--- src/rtl/mem_pkg.sv ---
// Shared encodings for the memory-access stage: access sizes, byte enables,
// FSM states and the registered request / MEM-WB bundles.
package mem_pkg;
   localparam logic [1:0] SZ_BYTE = 2'b00;
   localparam logic [1:0] SZ_HALF = 2'b01;
   localparam logic [1:0] SZ_WORD = 2'b10;

   localparam logic [3:0] BE_B0  = 4'b0001;
   localparam logic [3:0] BE_LO  = 4'b0011;
   localparam logic [3:0] BE_HI  = 4'b1100;
   localparam logic [3:0] BE_ALL = 4'b1111;

   typedef enum logic {IDLE = 1'b0, REQ = 1'b1} state_e;

   typedef struct packed {
      logic        we;
      logic [31:0] addr;
      logic [31:0] wdata;
      logic [3:0]  be;
   } dmem_cmd_t;

   typedef struct packed {
      logic [31:0] alu;
      logic [31:0] data;
      logic [4:0]  rd;
      logic        mtr;
      logic        wb;
   } memwb_t;
endpackage

--- src/rtl/mem_stage_if.sv ---
// Data-memory req/ack port; master is the pipeline stage, slave the memory.
interface mem_stage_if;
   logic        dmem_req;
   logic        dmem_we;
   logic [31:0] dmem_addr;
   logic [31:0] dmem_wdata;
   logic [3:0]  dmem_be;
   logic        dmem_ack;
   logic [31:0] dmem_rdata;

   modport master (output dmem_req, dmem_we, dmem_addr, dmem_wdata, dmem_be,
                   input  dmem_ack, dmem_rdata);
   modport slave  (input  dmem_req, dmem_we, dmem_addr, dmem_wdata, dmem_be,
                   output dmem_ack, dmem_rdata);
endinterface

--- src/rtl/mem_lane_align.sv ---
// Byte-lane steering: store enables/replication, load extraction with
// sign/zero extension, and misalignment detection.
module mem_lane_align
   import mem_pkg::*;
(
   input  logic [1:0]  off,
   input  logic [1:0]  size,
   input  logic        sext,
   input  logic        store,
   input  logic [31:0] sdata,
   input  logic [31:0] rdata,
   output logic [3:0]  be,
   output logic [31:0] wdata,
   output logic [31:0] ldata,
   output logic        misalign
);
   logic [7:0]  lane_b;
   logic [15:0] lane_h;

   assign lane_b = rdata[{off, 3'b000} +: 8];
   assign lane_h = rdata[{off[1], 4'b0000} +: 16];

   always_comb begin
      be       = BE_ALL;
      wdata    = sdata;
      ldata    = rdata;
      misalign = 1'b0;
      case (size)
         SZ_BYTE: begin
            be    = BE_B0 << off;
            wdata = {4{sdata[7:0]}};
            ldata = {{24{sext & lane_b[7]}}, lane_b};
         end
         SZ_HALF: begin
            be       = off[1] ? BE_HI : BE_LO;
            wdata    = {2{sdata[15:0]}};
            ldata    = {{16{sext & lane_h[15]}}, lane_h};
            misalign = off[0];
         end
         default: misalign = |off;  // size 11 behaves as word
      endcase
      // loads read the whole word and drive no store data
      if (!store) begin
         be    = BE_ALL;
         wdata = '0;
      end
   end
endmodule

--- src/rtl/mem_stage.sv ---
// Memory-access pipeline stage: issues loads/stores over req/ack, stalls
// upstream while outstanding, aborts on watchdog expiry, registers MEM/WB.
module mem_stage
   import mem_pkg::*;
#(
   parameter int TIMEOUT = 16,
   parameter int TO_W    = 5
) (
   input  logic        CLK,
   input  logic        RESET,
   input  logic        valid_IN,
   input  logic [31:0] aluResult1,
   input  logic [31:0] data_write1,
   input  logic [4:0]  writeRegister1,
   input  logic        do_writeback1,
   input  logic        MemtoReg1,
   input  logic        MemRead1,
   input  logic        MemWrite1,
   input  logic [1:0]  mem_size1,
   input  logic        mem_signed1,
   output logic        STALL_OUT,
   mem_stage_if.master dmem,
   output logic [31:0] aluResult1_OUT,
   output logic [31:0] Data_input1_OUT,
   output logic [4:0]  writeRegister1_OUT,
   output logic        MemtoReg1_OUT,
   output logic        do_writeback1_OUT,
   output logic        misalign_OUT,
   output logic        bus_error_OUT
);
   localparam logic [TO_W-1:0] TERM = (TIMEOUT == 0) ? '0 : TO_W'(TIMEOUT - 1);

   state_e          state, nxt;
   logic [TO_W-1:0] count;
   dmem_cmd_t       cmd;
   memwb_t          mw;
   logic            memop, ack, term;
   logic            stall, misalign, bus_err, accept, cap;
   logic [3:0]      be_w;
   logic [31:0]     wdata_w, ldata_w;
   logic            mis_w;

   assign memop = valid_IN & (MemRead1 | MemWrite1);
   assign ack   = dmem.dmem_ack;
   assign term  = (TIMEOUT != 0) && (count == TERM);

   mem_lane_align u_align (
      .off(aluResult1[1:0]), .size(mem_size1), .sext(mem_signed1),
      .store(MemWrite1), .sdata(data_write1), .rdata(dmem.dmem_rdata),
      .be(be_w), .wdata(wdata_w), .ldata(ldata_w), .misalign(mis_w)
   );

   always_ff @(posedge CLK or posedge RESET)
      if (RESET) state <= IDLE;
      else       state <= nxt;

   // cap: MEM/WB takes the live inputs; otherwise it takes a bubble
   always_comb begin
      nxt      = state;
      stall    = 1'b0;
      misalign = 1'b0;
      bus_err  = 1'b0;
      accept   = 1'b0;
      cap      = 1'b0;
      case (state)
         IDLE:
            if (!memop)     cap = 1'b1;
            else if (mis_w) misalign = 1'b1;
            else begin
               stall  = 1'b1;
               accept = 1'b1;
               nxt    = REQ;
            end
         REQ:
            if (ack) begin
               cap = 1'b1;
               nxt = IDLE;
            end else if (term) begin
               bus_err = 1'b1;
               nxt     = IDLE;
            end else stall = 1'b1;
         default: nxt = IDLE;
      endcase
   end

   always_ff @(posedge CLK or posedge RESET)
      if (RESET)                      count <= '0;
      else if (accept)                count <= '0;
      else if (state == REQ && !ack)  count <= count + 1'b1;

   always_ff @(posedge CLK or posedge RESET)
      if (RESET)       cmd <= '0;
      else if (accept) cmd <= '{we: MemWrite1, addr: {aluResult1[31:2], 2'b00},
                                wdata: wdata_w, be: be_w};

   always_ff @(posedge CLK or posedge RESET)
      if (RESET) mw <= '0;
      else if (cap) begin
         mw.alu  <= aluResult1;
         mw.rd   <= writeRegister1;
         mw.wb   <= do_writeback1 & valid_IN;
         mw.mtr  <= MemtoReg1 & valid_IN;
         mw.data <= (state == REQ && MemRead1) ? ldata_w : '0;
      end else mw <= '0;

   // combinational strobes are masked so every output reads 0 during reset
   assign STALL_OUT     = stall & ~RESET;
   assign misalign_OUT  = misalign & ~RESET;
   assign bus_error_OUT = bus_err & ~RESET;

   assign dmem.dmem_req   = (state == REQ);
   assign dmem.dmem_we    = cmd.we;
   assign dmem.dmem_addr  = cmd.addr;
   assign dmem.dmem_wdata = cmd.wdata;
   assign dmem.dmem_be    = cmd.be;

   assign aluResult1_OUT     = mw.alu;
   assign Data_input1_OUT    = mw.data;
   assign writeRegister1_OUT = mw.rd;
   assign MemtoReg1_OUT      = mw.mtr;
   assign do_writeback1_OUT  = mw.wb;
endmodule

--- src/flat_wrapper.sv ---
// flat-port wrapper written by rule: the top's interface ports become plain ports
module mem_stage_flat import mem_pkg::*;
#(
   parameter int TIMEOUT = 16,
   parameter int TO_W    = 5
)
  (CLK, RESET, valid_IN, aluResult1, data_write1, writeRegister1, do_writeback1, MemtoReg1, MemRead1, MemWrite1, mem_size1, mem_signed1, STALL_OUT, aluResult1_OUT, Data_input1_OUT, writeRegister1_OUT, MemtoReg1_OUT, do_writeback1_OUT, misalign_OUT, bus_error_OUT, dmem_dmem_req, dmem_dmem_we, dmem_dmem_addr, dmem_dmem_wdata, dmem_dmem_be, dmem_dmem_ack, dmem_dmem_rdata);
  mem_stage_if dmem_i ();
  input  logic CLK;
  input  logic RESET;
  input  logic valid_IN;
  input  logic [31:0] aluResult1;
  input  logic [31:0] data_write1;
  input  logic [4:0] writeRegister1;
  input  logic do_writeback1;
  input  logic MemtoReg1;
  input  logic MemRead1;
  input  logic MemWrite1;
  input  logic [1:0] mem_size1;
  input  logic mem_signed1;
  output logic STALL_OUT;
  output logic [31:0] aluResult1_OUT;
  output logic [31:0] Data_input1_OUT;
  output logic [4:0] writeRegister1_OUT;
  output logic MemtoReg1_OUT;
  output logic do_writeback1_OUT;
  output logic misalign_OUT;
  output logic bus_error_OUT;
  output wire logic [$bits(dmem_i.dmem_req)-1:0] dmem_dmem_req;
  output wire logic [$bits(dmem_i.dmem_we)-1:0] dmem_dmem_we;
  output wire logic [$bits(dmem_i.dmem_addr)-1:0] dmem_dmem_addr;
  output wire logic [$bits(dmem_i.dmem_wdata)-1:0] dmem_dmem_wdata;
  output wire logic [$bits(dmem_i.dmem_be)-1:0] dmem_dmem_be;
  input wire logic [$bits(dmem_i.dmem_ack)-1:0] dmem_dmem_ack;
  input wire logic [$bits(dmem_i.dmem_rdata)-1:0] dmem_dmem_rdata;
  assign dmem_dmem_req = dmem_i.dmem_req;
  assign dmem_dmem_we = dmem_i.dmem_we;
  assign dmem_dmem_addr = dmem_i.dmem_addr;
  assign dmem_dmem_wdata = dmem_i.dmem_wdata;
  assign dmem_dmem_be = dmem_i.dmem_be;
  assign dmem_i.dmem_ack = dmem_dmem_ack;
  assign dmem_i.dmem_rdata = dmem_dmem_rdata;
  mem_stage #(.TIMEOUT(TIMEOUT), .TO_W(TO_W)) u_core (.CLK(CLK), .RESET(RESET), .valid_IN(valid_IN), .aluResult1(aluResult1), .data_write1(data_write1), .writeRegister1(writeRegister1), .do_writeback1(do_writeback1), .MemtoReg1(MemtoReg1), .MemRead1(MemRead1), .MemWrite1(MemWrite1), .mem_size1(mem_size1), .mem_signed1(mem_signed1), .STALL_OUT(STALL_OUT), .dmem(dmem_i), .aluResult1_OUT(aluResult1_OUT), .Data_input1_OUT(Data_input1_OUT), .writeRegister1_OUT(writeRegister1_OUT), .MemtoReg1_OUT(MemtoReg1_OUT), .do_writeback1_OUT(do_writeback1_OUT), .misalign_OUT(misalign_OUT), .bus_error_OUT(bus_error_OUT));
endmodule
--- config.mk ---
export PLATFORM = ihp-sg13g2
export DESIGN_NAME = mem_stage_flat
export DESIGN_NICKNAME = d
export VERILOG_FILES = /design/src/rtl/mem_pkg.sv /design/src/rtl/mem_stage_if.sv /design/src/rtl/mem_lane_align.sv /design/src/rtl/mem_stage.sv /design/src/flat_wrapper.sv
export SDC_FILE = /design/constraint.sdc
export NUM_CORES = 1
export LEC_CHECK = 0
export BUFFER_PORTS_ARGS = -buffer_cell sg13g2_buf_2
export CORE_MARGIN = 18
export CORE_UTILIZATION = 35
export CTS_BUF_LIST = sg13g2_buf_4 sg13g2_buf_8
export DETAILED_ROUTE_END_ITERATION = 7
export PLACE_DENSITY = 0.67
export SLEW_MARGIN = 25
export SYNTH_ARGS = -nofsm -noshare
export SYNTH_HDL_FRONTEND = slang
export SYNTH_SLANG_ARGS = --single-unit
--- constraint.sdc ---
create_clock -name CLK -period 6.3 [get_ports CLK]
set_clock_uncertainty 0.1 [all_clocks]
set_input_delay 0.945 -clock CLK [delete_from_list [all_inputs] [get_ports CLK]]
set_output_delay 0.945 -clock CLK [all_outputs]
set_load 0.1 [all_outputs]
# After elaboration in Yosys (flattened, before gate mapping)
# Cells that the tools add are included.
# classes
n_bitwise	11
muxes	26
shifts	3
n_addsub	1
reduce_logical	6
n_eq_ne	2
# op_table
op	n
one-hot mux 32 bit (2 select lines)	2
two-way mux 71 bit	1
two-way mux 32 bit	2
indexed part select 32 x 6 -> 16 bit	1
indexed part select 32 x 6 -> 8 bit	1
two-way mux 1 bit	13
two-way mux 5 bit	2
AND 1 bit	8
two-way mux 4 bit	2
one-hot mux 4 bit (2 select lines)	1
one-hot mux 1 bit (2 select lines)	3
adder 5 x 1 -> 5 bit, second input constant	1
equality test 5 x 4 -> 1 bit, second input constant	1
left shift 1 x 2 -> 4 bit, first input constant	1
equality test 2 x 1 -> 1 bit, second input constant	1
logical AND 1 bit	2
zero test 2 bit	1
NOT 1 bit	2
nonzero test 2 bit	1
OR reduction 2 bit	1
zero test 1 bit	1
OR 1 bit	1
# totals
out_inout_bits	144
in_bits	112
ff_bits	144
elab_cells	60

# Depth between registers and ports, before layout
# Gate-level depths: netlist of run 1.
# logic_depth
word_depth	6
ltp_mapped	8
depth_no_buf	4

# By module
# From an unflattened synthesis of run 1, not the netlist that was laid out.
# unflattened
cells_unflattened	562
area_unflattened_um2	11637.0
# by_module_without_submodules
mod	instances	seq_area_each_um2	cells_per_inst	area_each_um2
mem_stage	1	7054.4	337	9463.9
mem_lane_align	1	0.0	225	2173.1

# Worst setup path after synthesis of run 1
# Ideal clock, no wire load.
# synth_path
path_kind	in2out
start	input RESET
end	output misalign_OUT
slack_ps	1180
n_path_buf	0
required_time_ps	5255
arrival_time_ps	4075
path_stages	3
cell_sequence	inv_1 -> nand3_1 -> a21oi_1
# synth_via
elab_chain_cells	2
# synth_lines
element	line	source
start: declaration	flat_wrapper.sv:10	input logic RESET;
NOT 1 bit	mem_stage.sv:108	assign misalign_OUT = misalign & ~RESET;
AND 1 bit	mem_stage.sv:108	
end: declaration	flat_wrapper.sv:27	output logic misalign_OUT;
# No other way between the ends.

# Worst setup path after layout of run 1
# layout_path
start	input mem_size1[1]
end	output STALL_OUT
# layout_via
elab_chain_cells	6
word_cells_on_any_way	7
cone_classes	eq/ne (1); mux (4); bitwise (1); reduce/logical (1)
# layout_lines
element	line	source
start: declaration	flat_wrapper.sv:19	input logic [1:0] mem_size1;
equality test 2 x 1 -> 1 bit or zero test 2 bit (tied branches)	mem_lane_align.sv:28	case (size)
one-hot mux 1 bit (2 select lines) (*)	mem_lane_align.sv:28	
two-way mux 1 bit (*)	mem_stage.sv:68	else if (mis_w) misalign = 1'b1;
two-way mux 1 bit (*)	mem_stage.sv:67	if (!memop) cap = 1'b1;
one-hot mux 1 bit (2 select lines) (*)	mem_stage.sv:65	case (state)
AND 1 bit (*)	mem_stage.sv:107	assign STALL_OUT = stall & ~RESET;
end: declaration	flat_wrapper.sv:21	output logic STALL_OUT;
# Mark *: on every way between the ends. The rest lies on a longest branch, timed or not.

==> out/qor.yml, run 1 <==
drv_slew: 0
yosysSeqAreaShare_pct: 61.3
timing.rr.end: "u_core.dmem.dmem_addr[16]$_DFFE_PP0P_"
design.core.area_um2: 32100
reg2reg_setup_slack_ns: 4.47
crit_fanout: 7
drive_gt1_share_pct: 34.6
synth-simple-area-share_pct: 14.5
taps: 0
synth_comb_area_leader: "simple AND/OR/NAND/NOR gates"
areaGrowthSynthToFinish_pct: 30.0
root_buffer: "buf_8"
diodes: 0
numCtsBuffers: 49
p_leak_nw: 1180
hold_path_end: "u_core.dmem.dmem_wdata[15]$_DFFE_PP0P_"
r2r-start: "u_core.dmem.dmem_req$_DFF_PP0_"
stdcell_count: 899
antenna_left: 0
final_common_cell: "buf_2"
place_area_um2: 13700
clock_latency_ns: 0.30
min_from: "u_core.dmem.dmem_wdata[15]$_DFFE_PP0P_"
run_status: "finished, violations left"
power_density_nw_per_um2: 204
mostFrequentLayoutCells: "buf_2 (253), dfrbpq_1 (144), buf_1 (72), nand2_1 (63), and2_1 (51)"
cts_buffer_depth: 3
max_freq_mhz: 321
wl_metal4_um: 409
finalWorstPathRequiredPeriod_ns: 3.11
vias: 5106
yosysTopAreaCellShare_pct: 61.3
crit_type: "in2out"
die_area_um2: 47200
finalSetupViolations: 0
die_x_um: 217
min_path_cells: 2
finalHoldViolCount: 0
startpoint_type: "primary input"
wl_metal2_um: 13500
dp_hpwl_um: 22800
routed_via_density: 5.68
start_util_pct: 35.8
drtIter0Drc: 275
crit_arrival_ns: 2.07
wl_metal3_um: 14200
ys_ff_latch: 144
first_global_vias: 5507
fanout_violations: 1
final_area_um2: 15000
synthXorXnorAreaFrac_pct: 0.630
fp.dieH_um: 217
synth-compound-area-share_pct: 10.1
fillers: 1871
globalplace.congestion: 0.595
cts_sinks: 144
cts_setup_buffers: 0
io_pins: 256
synth_area_leaders: "dfrbpq_1 (61%), mux2_1 (7.7%), and2_1 (4.0%), nand2_1 (4.0%), a21o_1 (3.8%)"
first_pass_iters: 4
rsz0062_at_grt: "no"
netlist.top_cell.by_area: "dfrbpq_1"
worstMarginPinSlew_ns: 0.577
htreeDepth: 5
avgRoutedWirePerCell_um: 31.3
cp-end-kind: "output pin"
ir_drop_v: 0.00188
grt_max_degree: 17
total_power_w: 0.00305
synthMuxAreaShare_pct: 7.72
dp.cells: 834
rows: 47
maxCapViolCount: 0
grt_pass1_wl_um: 41500
violations: "fanout limit"
grt_overflow: 0
cts_hold_buf: 0
clk_pin_slew_ns: 0.02
reg2reg_depth: 6
antenna_found_initial: 0
nets: 997
critPathRequiredTime_ns: 5.25
io_buffers: 253
setup-tns-final_ns: 0
cts_resized: 0
yosysWarnings: 1
ys_types: 30
hp-class: "reg2reg"
slew_headroom_pct: 77.0
grt_util_all_layers_pct: 7.81
wirelength_um: 28200
syn-cell-area_um2: 11500
post-route-period-util_pct: 49.4
avgSynthCellArea_um2: 20.8
syn_inst: 553
drc_errors: 0
cts_tree: "done"
[layout make-up]
cell class	instances	area (µm²)	area share (%)
inverters	8	45.4	0.303
multi-input cells	355	3790	25.3
flip-flops and latches	144	7050	47.1
tie cells	2	14.5	0.0970
clock inverters	16	87.1	0.582
clock buffers	49	1160	7.72
repair buffers	325	2820	18.8
[where the power goes]
group | internal (W) | total, W | switching [W]
clock network | 0.000576 | 0.000870 | 0.000293
logic | 0.000162 | 0.000734 | 0.000572
registers | 0.00141 | 0.00145 | 0.0000397
total | 0.00214 | 0.00305 | 0.000905
[metrics by stage]
step / utilization [%] / setup slack (ns) / hold slack (ns)
finish: 46.5 / 3.19 / 0.182
global route: 46.5 / 3.01 / 0.200
CTS: 46.5 / 3.13 / 0.186
detailed placement: 42.7 / 3.13 / 0.178
global placement: 42.7 / 3.20 / 0.173
floorplan: - / 1.18 / 0.223
[layer usage]
metal	track usage, %	part of all wire (%)
Metal2	17.7	48
Metal3	13.8	51
Metal4	0.0928	1.5
Metal5	0	0
[critical path, cell delays in order]
cell     delay (ns)
buf_2          0.09
buf_1          0.14
nand2_1        0.08
nand4_1        0.40
a21oi_1        0.16
buf_2          0.25
[state kept, by name, summed over array words and instances, names as in the netlist]
signal	count
u_core.dmem.dmem_req	1
u_core.do_writeback1_OUT	1
u_core.count	5
u_core.writeRegister1_OUT	5
u_core.aluResult1_OUT	32
u_core.dmem.dmem_addr	30
u_core.dmem.dmem_wdata	32
u_core.MemtoReg1_OUT	1
u_core.Data_input1_OUT	32
u_core.dmem.dmem_we	1
u_core.dmem.dmem_be	4
[synthesized netlist by cell type]
| cell type | count |
|---|---|
| buf_1 | 13 |
| a21oi_2 | 1 |
| nand2_1 | 63 |
| inv_1 | 7 |
| nor2_2 | 1 |
| and2_1 | 51 |
| nor4_1 | 1 |
| nor2_1 | 10 |
| dfrbpq_1 | 144 |
| nand2b_1 | 1 |
| nor3_2 | 6 |
| mux2_1 | 49 |
| a22oi_1 | 15 |
| o21ai_1 | 40 |
| buf_2 | 11 |
| a21o_1 | 34 |
| xnor2_1 | 4 |
| buf_4 | 13 |
| nor2b_1 | 14 |
| inv_2 | 1 |
| nand3_1 | 18 |
| or2_1 | 3 |
| buf_16 | 2 |
| nand4_1 | 3 |
| tielo | 1 |
| a21oi_1 | 21 |
| and3_1 | 6 |
| nor3_1 | 13 |
| buf_8 | 6 |
| xor2_1 | 1 |
[kinds of logic after synthesis]
group / after synthesis
simple gates: 190
xor+xnor: 5
compound gates: 111
flops: 144
other cells: 1
mux: 49
buf+inv: 53
[how the worst max path moves through the flow]
stage	from	to	slack [ns]	cells after the start
global route	mem_size1[1]	STALL_OUT	3.01	6
floorplan	RESET	misalign_OUT	1.18	3
CTS	mem_size1[1]	STALL_OUT	3.13	6
finish	mem_size1[1]	STALL_OUT	3.19	6
global placement	mem_size1[0]	STALL_OUT	3.20	5
detailed placement	mem_size1[1]	STALL_OUT	3.13	6
(Power assumes the default switching activity.)
==> run 2: changes to the inputs <==
ABC_AREA = 1   (was not set)
clock period = 3.2 ns   (was 6.3 ns; I/O delays follow)
==> out/qor.yml, run 2 <==
crit_arrival_ns: 1.77
setup-tns-final_ns: 0
wirelength_um: 29000
final_util_pct: 47.2
antenna_found_initial: 0
clk_pin_slew_ns: 0.03
yosysTopAreaCellShare_pct: 61.5
crit_fanout: 8
areaGrowthSynthToFinish_pct: 31.9
synth_top_cells_by_count: "dfrbpq_1 (144), nand2_1 (110), inv_1 (92)"
nets: 1122
cts_resized: 0
clock_latency_ns: 0.30
finalSetupViolations: 0
crit_type: "in2out"
first_global_vias: 5931
cts_hold_buf: 0
yosysSeqAreaShare_pct: 61.5
avgRoutedWirePerCell_um: 28.3
design.core.area_um2: 32100
first_pass_iters: 4
grt_util_all_layers_pct: 8.05
cp-end-kind: "output pin"
antenna_left: 0
netlist.top_cell.by_area: "dfrbpq_1"
grt_max_degree: 17
cts_tree: "done"
max_freq_mhz: 425
worstMarginPinSlew_ns: 0.333
drtIter0Drc: 218
cts_sinks: 144
violations: "fanout limit"
finalWorstPathRequiredPeriod_ns: 2.35
htreeDepth: 5
p_leak_nw: 1160
rows: 47
vias: 5550
syn-cell-area_um2: 11500
mostFrequentLayoutCells: "buf_2 (252), dfrbpq_1 (144), nand2_1 (110), inv_1 (107), o21ai_1 (88)"
hp-class: "reg2reg"
numCtsBuffers: 49
avgSynthCellArea_um2: 17.1
root_buffer: "buf_8"
post-route-period-util_pct: 73.6
dp_hpwl_um: 23500
cts_buffer_depth: 3
final_common_cell: "buf_2"
fp.dieH_um: 217
io_pins: 256
grt_pass1_wl_um: 42900
ir_drop_v: 0.0105
io_buffers: 253
diodes: 0
syn_inst: 670
start_util_pct: 35.8
drc_errors: 0
ys_types: 29
cts_setup_buffers: 0
run_status: "finished, violations left"
taps: 0
startpoint_type: "primary input"
rsz0062_at_grt: "no"
worstPathCellList: "buf_2 -> buf_1 -> inv_4 -> o21ai_1 -> nand2_1 -> nand2_1 -> buf_1 -> a21oi_1 -> buf_16"
slowest_stage: "buf_1"
finalHoldViolCount: 0
die_area_um2: 47100
routed_via_density: 5.42
slowest_delay_ns: 0.23
grt_overflow: 0
cp_top_family: "buffers and inverters"
die_x_um: 217
critPathRequiredTime_ns: 2.62
fillers: 1896
ys_ff_latch: 144
fanout_violations: 1
maxCapViolCount: 0
ys.flop_type: "dfrbpq_1"
path_buf_inv: 5
synth_most_common_cell: "dfrbpq_1"
drv_slew: 0
yosysWarnings: 1
slew_headroom_pct: 86.7
drive_gt1_share_pct: 33.1
power_density_nw_per_um2: 396
synth_area_leaders: "dfrbpq_1 (61%), nand2_1 (7.0%), o21ai_1 (7.0%), inv_1 (4.4%), nor2_1 (4.0%)"
globalplace.congestion: 0.585
[run 2: cell count changes after synthesis, sizes merged, moves of 32 or more]
cell,change
a21o,-32
and2,-42
inv,+90
mux2,-49
nand2,+49
nor2,+57
o21ai,+48
[run 2: cell type report]
class | count | area (µm²) | share of cell area [%]
sequential | 144 | 7050 | 46.6
multi-input combinational | 390 | 3410 | 22.5
timing repair buffer | 325 | 2850 | 18.9
clock buffer | 49 | 1160 | 7.64
inverter | 98 | 557 | 3.68
clock inverter | 16 | 87.1 | 0.575
tie | 2 | 14.5 | 0.0959
[run 2: worst paths after layout]
kind,start,slack [ns],cells past startpoint,end
min in group asynchronous,RESET,0.33,2,u_core.count[2]$_DFFE_PP0P_
hold reg to reg,u_core.dmem.dmem_addr[31]$_DFFE_PP0P_,0.18,2,u_core.dmem.dmem_addr[31]$_DFFE_PP0P_
max in group asynchronous,RESET,1.81,6,u_core.dmem.dmem_addr[15]$_DFFE_PP0P_
setup / recovery,mem_size1[1],0.85,9,STALL_OUT
setup reg to reg,u_core.dmem.dmem_req$_DFF_PP0_,1.51,8,u_core.dmem.dmem_wdata[11]$_DFFE_PP0P_
hold / removal,u_core.dmem.dmem_addr[31]$_DFFE_PP0P_,0.18,2,u_core.dmem.dmem_addr[31]$_DFFE_PP0P_
[run 2: power breakdown]
part	internal (W)	switching, W	total [W]
Clock	0.00113	0.000592	0.00173
Sequential	0.00277	0.0000755	0.00284
Combinational	0.000278	0.00115	0.00143
[run 2: worst min-delay path, stage by stage, from the launching register on]
cell,delay [ns]
dfrbpq_1,0.17
nand2_1,0.04
o21ai_1,0.04
[run 2: metrics by stage]
stage,total power (W),worst slack (ns),hold WS (ns),instances,area [µm²]
after floorplan,0.00394,0.841,0.168,671,11500
after global placement,0.00428,0.865,0.177,959,13900
after detailed placement,0.00429,0.814,0.181,959,13900
after CTS,0.00602,0.796,0.189,1024,15100
after global routing,0.00619,0.707,0.196,1024,15100
final,0.00599,0.845,0.184,1024,15100
[run 2: per-layer routing]
layer,up-vias,wire [µm],global-route usage (%)
Metal1,2923,-,-
Metal2,2516,14000,18.3
Metal3,107,14200,14.2
Metal4,4,781,0.158
Metal5,-,40,0
[run 2: kinds of logic after synthesis]
group | Yosys count | share of synthesized area [%]
DFF | 144 | 61.5
AOI/OAI and AO/OA | 141 | 11.6
other | 1 | 0.0632
and+or+nand+nor | 249 | 18.1
buffers and inverters | 135 | 8.74
==> run 3: changes to the inputs <==
ABC_AREA = 0   (was 1)
clock period = 2.25 ns   (was 3.2 ns; I/O delays follow)
==> out/qor.yml, run 3 (synthesized netlist as in run 1, its figures left out) <==
run_status: "finished, violations left"
violations: "fanout limit"
globalplace.congestion: 0.596
cts_buffer_depth: 3
fanout_violations: 1
vias: 5147
startpoint_type: "register"
pre_cts_slack_ns: 0.342
numCtsBuffers: 49
antenna_found_initial: 0
ir_drop_v: 0.0114
grt_util_all_layers_pct: 7.99
avgRoutedWirePerCell_um: 31.7
worstMarginPinSlew_ns: 0.306
place_area_um2: 13800
dp_hpwl_um: 23200
die_area_um2: 47200
cts_resized: 0
slew_headroom_pct: 87.8
first_pass_iters: 4
nets: 1001
cp-end-kind: "output pin"
areaGrowthSynthToFinish_pct: 30.3
cts_setup_buffers: 0
hp-class: "in2reg"
cts_tree: "done"
cts_sinks: 144
io_pins: 256
stdcell_count: 903
first_global_vias: 5644
power_density_nw_per_um2: 571
critPathRequiredTime_ns: 1.81
crit_arrival_ns: 1.38
grt_overflow: 0
mostFrequentLayoutCells: "buf_2 (253), dfrbpq_1 (144), buf_1 (76), nand2_1 (63), and2_1 (51)"
drc_errors: 0
drive_gt1_share_pct: 34.6
post-route-period-util_pct: 81.0
setup-tns-final_ns: 0
antenna_left: 0
p_leak_nw: 1170
drv_slew: 0
final_area_um2: 15000
cts_hold_buf: 0
rows: 47
rsz0062_at_grt: "no"
design.core.area_um2: 32100
root_buffer: "buf_8"
drtIter0Drc: 285
htreeDepth: 5
finalSetupViolations: 0
routed_via_density: 5.70
clk_pin_slew_ns: 0.03
finalWorstPathRequiredPeriod_ns: 1.82
wirelength_um: 28600
max_freq_mhz: 549
fillers: 1906
fp.dieH_um: 217
clock_latency_ns: 0.30
crit_fanout: 5
grt_pass1_wl_um: 42500
taps: 0
finalHoldViolCount: 0
final_common_cell: "buf_2"
diodes: 0
grt_max_degree: 17
maxCapViolCount: 0
crit_type: "reg2out"
dp.cells: 838
start_util_pct: 35.8
fin_ws_ns: 0.428
die_x_um: 217
io_buffers: 253
[run 3: changes by cell type in the layout (fill, tap and decap cells not counted), sizes merged, moves of 15 or more]
cell / previous run / this run
inv: 114 / 24
o21ai: 88 / 40
mux2: 0 / 49
nand2: 112 / 63
nor2: 68 / 11
nor2b: 29 / 14
a21o: 2 / 34
and2: 9 / 51
[run 3: critical path, cell delays in order, from the launching register on]
cell      delay (ns)
dfrbpq_1        0.22
nor2b_1         0.17
nand4_1         0.29
a21oi_1         0.16
buf_2           0.25
[run 3: through the flow]
stage               power, W  utilization, %  hold slack, ns
CTS                  0.00861            46.7          0.0579
detailed placement   0.00614            42.8           0.175
floorplan            0.00566               -           0.223
global route         0.00882            46.7          0.0521
finish               0.00857            46.7          0.0831
global placement     0.00613            42.8           0.173
[run 3: worst paths after layout]
path / startpoint / endpoint / slack [ns] / cells past startpoint
max in group asynchronous: RESET / u_core.writeRegister1_OUT[0]$_DFF_PP0_ / 0.97 / 6
max reg2reg: u_core.dmem.dmem_req$_DFF_PP0_ / u_core.dmem.dmem_addr[15]$_DFFE_PP0P_ / 0.58 / 6
min in group asynchronous: RESET / u_core.dmem.dmem_wdata[30]$_DFFE_PP0P_ / 0.20 / 2
min: writeRegister1[4] / u_core.writeRegister1_OUT[4]$_DFF_PP0_ / 0.08 / 2
min reg2reg: u_core.dmem.dmem_wdata[10]$_DFFE_PP0P_ / u_core.dmem.dmem_wdata[10]$_DFFE_PP0P_ / 0.18 / 2
max: u_core.dmem.dmem_req$_DFF_PP0_ / STALL_OUT / 0.43 / 4
[run 3: layout make-up]
type / instances / area, µm² / area share (%)
clock buffer: 49 / 1160 / 7.71
inverter: 8 / 50.8 / 0.339
timing repair buffer: 329 / 2850 / 19.0
clock inverter: 16 / 87.1 / 0.581
tie: 2 / 14.5 / 0.0968
sequential: 144 / 7050 / 47.0
multi-input combinational: 355 / 3790 / 25.3
[run 3: routing by layer]
layer | part of all wire [%] | global-route usage, % | routed length (µm) | vias to the layer above
Metal2 | 48 | 18.0 | 13700 | 2412
Metal3 | 51 | 14.3 | 14600 | 55
Metal4 | 1.3 | 0 | 383 | 0
Metal1 | - | - | - | 2680
Metal5 | 0 | 0 | 0 | -
[run 3: report_power, final]
group	switching (W)	internal, W
combinational	0.00160	0.000455
clock	0.000840	0.00161
sequential	0.000121	0.00394
